--- config.mk ---
export PLATFORM = ihp-sg13g2
export DESIGN_NAME = dsp_c_port_arbiter
export DESIGN_NICKNAME = d
export VERILOG_FILES = /design/src/rtl/dsp_c_arb_pkg.sv /design/src/rtl/dsp_c_rr_pick.sv /design/src/rtl/dsp_c_port_arbiter.sv
export SDC_FILE = /design/constraint.sdc
export NUM_CORES = 1
export LEC_CHECK = 0
export CORE_ASPECT_RATIO = 0.8
export CORE_MARGIN = 35
export CORE_UTILIZATION = 41
export DETAILED_ROUTE_END_ITERATION = 10
export DONT_BUFFER_PORTS = 1
export GPL_TIMING_DRIVEN = 0
export MAX_ROUTING_LAYER = Metal4
export PLACE_DENSITY_LB_ADDON = 0.25
export RECOVER_POWER = 50
export SKIP_LAST_GASP = 1
export SYNTH_ARGS = -nofsm -noshare
export SYNTH_HDL_FRONTEND = slang
export SYNTH_SLANG_ARGS = --single-unit
--- constraint.sdc ---
create_clock -name CLK_creg -period 2.3 [get_ports CLK_creg]
set_input_delay 0.23 -clock CLK_creg [delete_from_list [all_inputs] [get_ports CLK_creg]]
set_output_delay 0.23 -clock CLK_creg [all_outputs]
set_load 0.05 [all_outputs]
--- src/rtl/dsp_c_arb_pkg.sv ---
// Shared types and constants for the DSP C-port arbiter.
// Build option: DSP_C_ARB_PERF_EN adds per-requester perf counters.
package dsp_c_arb_pkg;

  typedef enum logic [1:0] {
    IDLE  = 2'd0,
    BUSY  = 2'd1,
    CLEAR = 2'd2
  } arb_state_e;

  localparam int DW_DEF = 48;
  localparam int PERF_W = 16;

endpackage

--- src/rtl/dsp_c_rr_pick.sv ---
// Round-robin first-set finder: lowest set bit of mask_i
// at or after ptr_i, wrapping past N-1 back to 0.
module dsp_c_rr_pick #(
  parameter int N  = 4,
  parameter int IW = $clog2(N)
) (
  input  logic [N-1:0]  mask_i,
  input  logic [IW-1:0] ptr_i,
  output logic [IW-1:0] idx_o,
  output logic          any_o
);

  int            j;
  logic [IW-1:0] js;

  // Scan downward so the candidate closest to ptr_i wins last.
  always_comb begin
    idx_o = '0;
    any_o = 1'b0;
    j     = 0;
    js    = '0;
    for (int k = N - 1; k >= 0; k--) begin
      j = int'(ptr_i) + k;
      if (j >= N) j = j - N;
      js = IW'(j);
      if (mask_i[js]) begin
        idx_o = js;
        any_o = 1'b1;
      end
    end
  end

endmodule

--- src/rtl/dsp_c_port_arbiter.sv ---
// Round-robin arbiter sharing one DSP C operand port, with clear
// pulses and a requester tag aligned to the C register output.
// Build option: DSP_C_ARB_PERF_EN adds perf counters and ports.
module dsp_c_port_arbiter
  import dsp_c_arb_pkg::*;
#(
  parameter int NREQ      = 4,
  parameter int DW        = DW_DEF,
  parameter int CREG      = 1,
  parameter int MAX_BURST = 8
) (
  input  logic                     CLK_creg,
  input  logic                     RSTC,
  input  logic [NREQ-1:0]          req_valid,
  input  logic [NREQ-1:0]          req_lock,
  input  logic [NREQ*DW-1:0]       req_data,
  output logic [NREQ-1:0]          req_ready,
  input  logic                     dsp_en,
  input  logic                     clr_req,
  output logic                     clr_done,
  output logic [DW-1:0]            c_out,
  output logic                     cec_out,
  output logic                     dsp_rst_out,
  output logic                     tag_valid,
  output logic [$clog2(NREQ)-1:0]  tag_id
`ifdef DSP_C_ARB_PERF_EN
  ,
  input  logic [$clog2(NREQ)-1:0]  perf_sel,
  output logic [PERF_W-1:0]        perf_beats,
  output logic [PERF_W-1:0]        perf_wait
`endif
);

  localparam int IW = $clog2(NREQ);

  arb_state_e    state_q;
  logic [IW-1:0] rr_ptr_q;
  logic [IW-1:0] grant_q;
  logic [IW-1:0] rr_nxt;
  logic [IW-1:0] pick_idx;
  logic          pick_any;
  logic [7:0]    beat_cnt_q;
  logic [7:0]    beat_cnt_d;
  logic          clr_pend_q;
  logic          clr_prev_q;
  logic          clr_rise;
  logic          clr_cyc;
  logic [DW-1:0] c_hold_q;
  logic [DW-1:0] data_arr [NREQ];
  logic          busy;
  logic          acc;
  logic          last_beat;
  logic          drop;
  logic          rel;

  for (genvar i = 0; i < NREQ; i++) begin : g_unpack
    assign data_arr[i] = req_data[i*DW +: DW];
  end

  dsp_c_rr_pick #(
    .N  (NREQ),
    .IW (IW)
  ) u_pick (
    .mask_i (req_valid),
    .ptr_i  (rr_ptr_q),
    .idx_o  (pick_idx),
    .any_o  (pick_any)
  );

  assign busy       = (state_q == BUSY);
  assign clr_cyc    = (state_q == CLEAR);
  assign acc        = busy & req_valid[grant_q] & dsp_en;
  assign beat_cnt_d = beat_cnt_q + 8'd1;
  assign last_beat  = acc & (~req_lock[grant_q] |
                      (beat_cnt_d == 8'(MAX_BURST)));
  assign drop       = busy & ~req_valid[grant_q] & dsp_en;
  assign rel        = last_beat | drop;
  assign rr_nxt     = (grant_q == IW'(NREQ - 1)) ? '0
                    : grant_q + 1'b1;
  assign clr_rise   = clr_req & ~clr_prev_q;

  assign cec_out     = acc;
  assign dsp_rst_out = clr_cyc;
  assign clr_done    = clr_cyc;
  assign c_out       = acc ? data_arr[grant_q] : c_hold_q;

  // Only the granted requester may see ready, and only when enabled.
  always_comb begin
    req_ready = '0;
    if (busy) req_ready[grant_q] = dsp_en;
  end

  // Arbitration FSM; a clear raised mid-burst waits for burst end.
  always_ff @(posedge CLK_creg or negedge RSTC) begin
    if (!RSTC) begin
      state_q    <= IDLE;
      rr_ptr_q   <= '0;
      grant_q    <= '0;
      beat_cnt_q <= '0;
      clr_pend_q <= 1'b0;
      clr_prev_q <= 1'b0;
      c_hold_q   <= '0;
    end else begin
      clr_prev_q <= clr_req;
      if (clr_rise) clr_pend_q <= 1'b1;
      if (acc) c_hold_q <= data_arr[grant_q];
      unique case (state_q)
        IDLE: begin
          if (clr_rise || clr_pend_q) begin
            state_q <= CLEAR;
          end else if (pick_any) begin
            grant_q    <= pick_idx;
            beat_cnt_q <= '0;
            state_q    <= BUSY;
          end
        end
        BUSY: begin
          if (acc) beat_cnt_q <= beat_cnt_d;
          if (rel) begin
            rr_ptr_q <= rr_nxt;
            state_q  <= IDLE;
          end
        end
        CLEAR: begin
          clr_pend_q <= clr_rise;
          state_q    <= IDLE;
        end
        default: state_q <= IDLE;
      endcase
    end
  end

  if (CREG != 0) begin : g_tag_reg
    logic          tv_q;
    logic [IW-1:0] tid_q;

    // Delay the tag one cycle to line up with the C register output.
    always_ff @(posedge CLK_creg or negedge RSTC) begin
      if (!RSTC) begin
        tv_q  <= 1'b0;
        tid_q <= '0;
      end else begin
        tv_q  <= acc & ~clr_cyc;
        tid_q <= grant_q;
      end
    end

    assign tag_valid = tv_q;
    assign tag_id    = tid_q;
  end else begin : g_tag_comb
    assign tag_valid = acc;
    assign tag_id    = grant_q;
  end

`ifdef DSP_C_ARB_PERF_EN
  logic [PERF_W-1:0] beats_q [NREQ];
  logic [PERF_W-1:0] wait_q  [NREQ];

  // Saturating per-requester beat and wait counters.
  always_ff @(posedge CLK_creg or negedge RSTC) begin
    if (!RSTC) begin
      for (int i = 0; i < NREQ; i++) begin
        beats_q[i] <= '0;
        wait_q[i]  <= '0;
      end
    end else if (clr_cyc) begin
      for (int i = 0; i < NREQ; i++) begin
        beats_q[i] <= '0;
        wait_q[i]  <= '0;
      end
    end else begin
      for (int i = 0; i < NREQ; i++) begin
        if (acc && grant_q == IW'(i) && beats_q[i] != '1)
          beats_q[i] <= beats_q[i] + 1'b1;
        if (req_valid[i] && !(busy && grant_q == IW'(i)) &&
            wait_q[i] != '1)
          wait_q[i] <= wait_q[i] + 1'b1;
      end
    end
  end

  // Registered readout of the selected requester.
  always_ff @(posedge CLK_creg or negedge RSTC) begin
    if (!RSTC) begin
      perf_beats <= '0;
      perf_wait  <= '0;
    end else begin
      perf_beats <= beats_q[perf_sel];
      perf_wait  <= wait_q[perf_sel];
    end
  end
`endif

endmodule
==> results of run 1 <==
==> cell type report <==
cell class | count | area, µm² | share of cell area
Clock inverter | 13 | 70.8 | 0.00875
Timing Repair Buffer | 18 | 143 | 0.0177
Buffer | 23 | 236 | 0.0292
Sequential cell | 67 | 3280 | 0.406
Inverter | 9 | 54.4 | 0.00673
Clock buffer | 17 | 749 | 0.0926
Multi-Input combinational cell | 175 | 3550 | 0.439
==> power by group <==
part | switching (mW) | internal [mW]
logic | 1.63 | 1.17
registers | 0.148 | 2.27
clock network | 0.427 | 1.06
total | 2.21 | 4.50
==> final timing paths <==
| path | start | cells after the start | to | slack (ns) |
|---|---|---|---|---|
| max in group asynchronous | RSTC | 0 | c_hold_q[46]$_DFF_PN0_ | 2.20 |
| min in group CLK_creg | dsp_en | 2 | state_q[0]$_DFFE_PN0P_ | 0.12 |
| worst min register to register | grant_q[1]$_DFFE_PN0P_ | 0 | tag_id[1]$_DFF_PN0_ | 0.20 |
| worst max register to register | grant_q[1]$_DFFE_PN0P_ | 5 | c_hold_q[42]$_DFF_PN0_ | 0.58 |
| worst max-delay path | grant_q[1]$_DFFE_PN0P_ | 5 | c_out[42] | 0.23 |
| worst min-delay path | RSTC | 0 | c_hold_q[4]$_DFF_PN0_ | 0.04 |
==> flip-flops by register name, summed over array words and instances, names as in the netlist <==
signal and flops:
rr_ptr_q 2, tag_valid 1, grant_q 2, state_q 2
tag_id 2, clr_prev_q 1, c_hold_q 48, clr_pend_q 1
beat_cnt_q 8
==> metrics by stage <==
stage | hold WS, ns | cells | power (mW) | setup slack, ns | cell area (µm²)
after floorplan | 0.192 | 274 | 4.79 | 0.921 | 7140
after global placement | 0.193 | 274 | 5.19 | 0.735 | 7140
after detailed placement | 0.194 | 289 | 5.25 | 0.338 | 7250
after CTS | 0.0619 | 320 | 6.77 | 0.0104 | 8080
after global routing | 0.0626 | 322 | 6.96 | 0.0643 | 8090
final | 0.0360 | 322 | 6.71 | 0.230 | 8090
==> layout by cell type (no fill, tap or decap) <==
| cell | count |
|---|---|
| o21ai_1 | 5 |
| nor4_1 | 2 |
| nor3_1 | 5 |
| buf_1 | 25 |
| nand3_1 | 2 |
| a21o_1 | 4 |
| dfrbpq_1 | 67 |
| mux4_1 | 50 |
| buf_4 | 3 |
| or2_1 | 2 |
| and2_1 | 3 |
| mux2_1 | 50 |
| a221oi_1 | 4 |
| nand3b_1 | 1 |
| and4_1 | 1 |
| inv_4 | 1 |
| a21oi_1 | 8 |
| nor2b_1 | 4 |
| a22oi_1 | 1 |
| nor2_1 | 9 |
| nand2b_1 | 3 |
| inv_1 | 21 |
| nand2_1 | 13 |
| buf_16 | 16 |
| buf_2 | 10 |
| dlygate4sd3_1 | 1 |
| xor2_1 | 3 |
| or4_1 | 2 |
| buf_8 | 3 |
| nor4_2 | 1 |
| xnor2_1 | 2 |
==> metal layers <==
metal	wire (µm)	GRT usage
Metal4	154	0
Metal2	11700	0.168
Metal3	10100	0.117
Metal5	0	-
==> logic make-up (layout without fill, tap and decap cells) <==
group,after synthesis,count (layout),synth area share
flip-flops,67,67,0.460
buffers and inverters,32,80,0.0414
multiplexers,100,100,0.394
AO/OA/AOI/OAI,22,22,0.0333
AND/OR/NAND/NOR,48,48,0.0613
XOR/XNOR,5,5,0.0102
==> repair_timing <==
action,in CTS,in global routing
gates resized for setup,0,2
setup endpoints to repair,0,7
endpoints found under the hold margin,1,0
hold buffers,1,0
==> results by group, run 1 <==
Power
  • Static leakage: 599 nW
  • Power per standard cell area: ~830 nW/µm²
  • IR drop worst, VDD: between 10000 and 15000 µV

Worst setup path
  • Capturing element type of the critical path: output pin
  • Maximum cell stage delay along the critical path: 0.39 ns
  • Data arrival, critical path: approximately 1.8 ns
  • Slowest CP cell: buf_1
  • Critical path's most frequent cell: buf_2
  • Maximum fanout encountered on the critical timing path: 8
  • Critical path required time: around 2.1 ns
  • Buf/Inv on CP: 3
  • Dominant delay contributor by cell family on the critical path: buffers and inverters
  • Cells traversed along the worst timing path: buf_2 > buf_2 > buf_1 > mux4_1 > mux2_1
  • Crit Path Category: register to output pin
  • Kind of start point of the critical path: register

Routing
  • Via/cell ratio: 7.88
  • Initial DRC Count: 114
  • DR vias: ~2500
  • Detailed-route wire length per cell: 68.1 µm
  • Count of TritonRoute iterations in the first routing pass: 4
  • Count of nets left with antenna violations after detail routing: 0
  • DRC violations left: 0
  • Routed WL: around 22000 µm

Synthesis
  • Most used standard cell by instance count after synthesis: dfrbpq_1
  • Library cell with the largest summed area after synthesis: dfrbpq_1
  • Most common library cells after synthesis: 67 x dfrbpq_1, 50 x mux2_1, 50 x mux4_1
  • Part of the Yosys area used for sequential elements: 0.460
  • Avg Synthesized Cell Area: 26.1 µm²
  • Synth warn: 1
  • Area of the mapped netlist: between 7000 and 8000 µm²
  • Number of different library cells in the post-synthesis netlist: 30
  • Post-Synthesis Net Count: ~480
  • Top FF cell, synth: dfrbpq_1
  • Number of instances in the synthesized netlist: between 200 and 300
  • Portion of synthesized cell area occupied by the leading cell type: 0.460
  • Post-synthesis sequential element count: 67
  • Top cells by area, synth: dfrbpq_1 46%, mux4_1 27%, mux2_1 13%, buf_2 1.4%, nand2_1 1.3%

Clock network
  • Worst skew pair latency: around 0.30 ns
  • TritonCTS clock tree: built
  • Buffers inserted during post-CTS setup optimization: 0
  • Root cell of the clock tree: buf_8
  • Max clock buf depth: 2
  • Clock transition at the registers of the reported paths: 0.03 ns
  • Number of H-tree levels: 4
  • Clock sinks: 67
  • Number of buffers created by CTS: 17

Timing
  • Unrepaired setup endpoints after global routing: no
  • Aggregate negative setup slack: 0 ns
  • Highest attainable clock frequency: between 0.4 and 0.5 GHz
  • Count of endpoints failing setup in the final report: 0
  • Time the worst path needs with I/O delays and setup: between 2 and 2.5 ns
  • Max-fanout violation count: 1
  • Setup clock skew after layout: ~0.013 ns
  • Relative slew slack: 0.708
  • Crit share post-route: 0.900
  • Final Hold Violating Endpoints: 0
  • Final slew viol count: 0
  • Slew of the pin with the lowest slew margin: 0.732 ns

Die
  • Chip width: 218 µm
  • Number of well-tap cells placed: 0
  • Ports: about 260
  • Die Footprint: roughly 40000 µm²
  • Std-Cell Core Area: approximately 17000 µm²
  • Number of rows in the core area: 30
  • Initial core utilization: 0.427
  • Height of the chip: around 190 µm

Status
  • Run status: complete, but fails checks
  • Failing checks: max-fanout violations

Global routing
  • Number of antenna violations at the first check in global routing: 0
  • Global-route usage over all layers: 0.0967
  • Overflow left after global routing: 0
  • Largest net degree at the start of global routing: 68
  • First-pass GRT wire length: a little under 30000 µm
  • Vias in the first global route: just under 3000

Finish
  • Diode insertion count for antenna repair: 0
  • Area growth from synthesis to final layout: 13.3%
  • Final design utilization: 0.484
  • Total Nets Final: a little over 500
  • Share of final-layout standard cells stronger than drive strength 1: 0.106
  • Filler Cell Count: roughly 900

Min path
  • Worst min path class: primary input to asynchronous set/reset pin

Job
  • Maximum Capacitance Violations: 0

Place
  • Number of I/O port buffers: 0
  • Global placement routability congestion: about 0.85
  • HPWL reported at the end of detailed placement: about 19000 µm
(Power assumes the default switching activity.)
==> run 2: changes to the inputs <==
--- a/config.mk
+++ b/config.mk
@@ -14,7 +14,9 @@
 export MAX_ROUTING_LAYER = Metal4
 export PLACE_DENSITY_LB_ADDON = 0.25
 export RECOVER_POWER = 50
+export SETUP_SLACK_MARGIN = 0.15
 export SKIP_LAST_GASP = 1
 export SYNTH_ARGS = -nofsm -noshare
 export SYNTH_HDL_FRONTEND = slang
+export SYNTH_HIERARCHICAL = 1
 export SYNTH_SLANG_ARGS = --single-unit
==> run 2 against run 1 <==
Clock skew shrank 0.010 ns. Largest power group unchanged. Final cell count rose by 6.8%. Synthesized cell count increased by 6.2%. The flow still finishes with violations (max-fanout violations). Count of clock-buffer cells in the layout unchanged. Register-to-register slack lost 0.03 ns.
==> results by group, run 2 <==
Synthesis
  • Top FF cell, synth: dfrbpq_1
  • Most common library cells after synthesis: 67 x dfrbpq_1, 50 x mux2_1, 50 x mux4_1
  • Part of the Yosys area used for sequential elements: 0.439 (-0.0208)
  • Number of instances in the synthesized netlist: 291 (+6.2%)
  • Library cell with the largest summed area after synthesis: dfrbpq_1
  • Most used standard cell by instance count after synthesis: dfrbpq_1
  • Post-Synthesis Net Count: 495 (+3.6%)
  • Area of the mapped netlist: 7480 µm² (+4.7%)
  • Synth warn: 4 (+3)
  • Number of different library cells in the post-synthesis netlist: 27 (-10%)
  • Post-synthesis sequential element count: 67 (unchanged)
  • Portion of synthesized cell area occupied by the leading cell type: 0.439 (-0.0208)
  • Avg Synthesized Cell Area: 25.7 µm² (-1.4%)
  • Top cells by area, synth: dfrbpq_1 44%, mux4_1 25%, mux2_1 12%, buf_16 3.6%, buf_1 1.5%

Finish
  • Diode insertion count for antenna repair: 0 (unchanged)
  • Max reg flops: 48 (unchanged)
  • Largest registers ranked by flip-flop count: c_hold_q: 48 flops, beat_cnt_q: 8 flops
  • Most flops, register: c_hold_q
  • Top library cells by usage in the layout, fill and taps aside: 67 x dfrbpq_1, 50 x mux4_1, 38 x mux2_2, 30 x buf_1, 23 x inv_1
  • Most frequent standard cell in the layout excluding fill and tap cells: dfrbpq_1
  • Area growth from synthesis to final layout: 14.0%
  • Share of final-layout standard cells stronger than drive strength 1: 0.221 (+0.115)
  • Final design utilization: 0.483 (-0.00151)
  • Count of placed standard cells in the final layout, fillers left out: 344 (+6.8%)
  • Total Nets Final: 537 (+4.3%)

Routing
  • Count of nets left with antenna violations after detail routing: 0 (unchanged)
  • Initial DRC Count: 141 (+24%)
  • Count of TritonRoute iterations in the first routing pass: 4 (unchanged)
  • DRC violations left: 0 (unchanged)
  • DR vias: 2687 (+5.9%)
  • Routed WL: 21900 µm (-0.37%)
  • Detailed-route wire length per cell: 63.6 µm (-6.7%)
  • Via/cell ratio: 7.81 (-0.90%)

Timing
  • Relative slew slack: 0.698 (-0.00977)
  • Count of endpoints failing setup in the final report: 0 (unchanged)
  • Crit share post-route: 0.945 (+0.0452)
  • Time the worst path needs with I/O delays and setup: 2.17 ns (+0.104 ns)
  • Final Hold Violating Endpoints: 0 (unchanged)
  • Max-fanout violation count: 3 (+2)
  • Slew of the pin with the lowest slew margin: 0.756 ns (+0.0245 ns)
  • Setup clock skew after layout: 0.00226 ns (-0.0104 ns)
  • Unrepaired setup endpoints after global routing: yes
  • Highest attainable clock frequency: 0.460 GHz (-4.8%)
  • Post-Route Hold Slack: 0.0415 ns (+0.00552 ns)
  • Final slew viol count: 0 (unchanged)
  • Setup ws final: 0.126 ns (-0.104 ns)

Global routing
  • Metal4 layer usage reported by global route: 0 (unchanged)
  • Global-route usage over all layers: 0.0916 (-0.00512)
  • Global-route track usage on Metal3: 0.114 (-0.00290)
  • Metal2 Track Usage GR: 0.155 (-0.0129)
  • Number of antenna violations at the first check in global routing: 0 (unchanged)
  • Overflow left after global routing: 0 (unchanged)
  • First-pass GRT wire length: 28600 µm (-3.0%)
  • Global-route layer with the greatest usage: Metal2
  • Vias in the first global route: 2976 (+3.3%)
  • Largest net degree at the start of global routing: 68 (unchanged)

Clock network
  • Root cell of the clock tree: buf_8
  • Worst skew pair latency: 0.29 ns (about the same)
  • Clock sinks: 67 (unchanged)
  • Clock transition at the registers of the reported paths: 0.03 ns (about the same)
  • Number of buffers created by CTS: 17 (unchanged)
  • Number of H-tree levels: 4 (unchanged)
  • TritonCTS clock tree: built
  • Max clock buf depth: 2 (unchanged)

Status
  • Run status: complete, but fails checks
  • Failing checks: max-fanout violations

Die
  • Number of well-tap cells placed: 0 (unchanged)
  • Number of rows in the core area: 31 (+3.3%)
  • Std-Cell Core Area: 17700 µm² (+5.7%)
  • Initial core utilization: 0.423 (-0.00389)
  • Chip width: 221 µm (+1.6%)
  • Die Footprint: 42200 µm² (+3.1%)
  • Height of the chip: 191 µm (+1.5%)
  • Ports: 262 (unchanged)

Place
  • HPWL reported at the end of detailed placement: 18500 µm (+0.12%)
  • Number of I/O port buffers: 0 (unchanged)
  • Pre-CTS setup slack: -0.479 ns (-0.817 ns)
  • Placed cells: 310 (+7.3%)
  • Global placement routability congestion: 0.858 (+1.2%)

Power
  • Power per standard cell area: 829 nW/µm² (about the same)
  • Total power: 7.07 mW (+5.4%)
  • Static leakage: 642 nW (+7.2%)
  • IR drop worst, VDD: 15600 µV (+54%)

Min path
  • Worst min path class: primary input to asynchronous set/reset pin

Worst setup path
  • Crit Path Category: register to output pin
  • Critical path required time: 2.07 ns (about the same)
  • Capturing element type of the critical path: output pin
  • Data arrival, critical path: 1.94 ns (+0.10 ns)
  • Maximum fanout encountered on the critical timing path: 8 (unchanged)
  • Kind of start point of the critical path: register

Job
  • Maximum Capacitance Violations: 0 (unchanged)
[run 2: timing repair]
action,in CTS,in global routing
setup endpoints to repair,100,9
pin swaps,0,0
hold buffers,1,0
setup buffers,1,0
gates resized for setup,50,3
hold endpoints to repair,1,0
[run 2: area by class of cell]
cell class / instances / area (µm²)
Fill cell: 948 / 9140
Multi-Input combinational cell: 186 / 3740
Sequential cell: 67 / 3280
Clock buffer: 17 / 749
Buffer: 28 / 403
Timing Repair Buffer: 23 / 220
Clock inverter: 13 / 70.8
Inverter: 10 / 54.4
[run 2: cells by family after synthesis]
kind of cell	share of synthesized area
multiplexers	0.376
flip-flops	0.439
AND/OR/NAND/NOR	0.0769
buffers and inverters	0.0687
AO/OA/AOI/OAI	0.0371
XOR/XNOR	0.00194
[run 2: through the flow]
step | cell area, µm² | TNS, ns
finish | 8520 | 0
global route | 8520 | -0.140
CTS | 8570 | 0
detailed placement | 7610 | -21.89
global placement | 7480 | 0
floorplan | 7480 | 0
[run 2: layer usage]
metal   vias to the layer above  wire length (µm)
Metal5                        -                 0
Metal4                        0               362
Metal1                     1344                 -
Metal2                     1290             11400
Metal3                       53             10100
[run 2: final timing paths]
check | startpoint | slack, ns | end | cells after the start
min in group CLK_creg | dsp_en | 0.10 | state_q[0]$_DFFE_PN0P_ | 2
worst min register to register | grant_q[0]$_DFFE_PN0P_ | 0.23 | tag_id[0]$_DFF_PN0_ | 0
worst min-delay path | RSTC | 0.04 | c_hold_q[4]$_DFF_PN0_ | 0
worst max-delay path | grant_q[0]$_DFFE_PN0P_ | 0.13 | req_ready[1] | 6
max in group asynchronous | RSTC | 2.20 | c_hold_q[29]$_DFF_PN0_ | 0
worst max register to register | grant_q[1]$_DFFE_PN0P_ | 0.55 | c_hold_q[29]$_DFF_PN0_ | 9
[run 2: critical path, cell delays in order, from the launching register on]
cell	delay (ns)
dfrbpq_1	0.19
buf_2	0.12
buf_1	0.25
buf_1	0.18
buf_1	0.22
inv_1	0.09
nor3_1	0.61
[run 2: power breakdown]
part | switching (mW) | internal, mW
logic | 1.71 | 1.42
registers | 0.150 | 2.31
clock network | 0.431 | 1.06
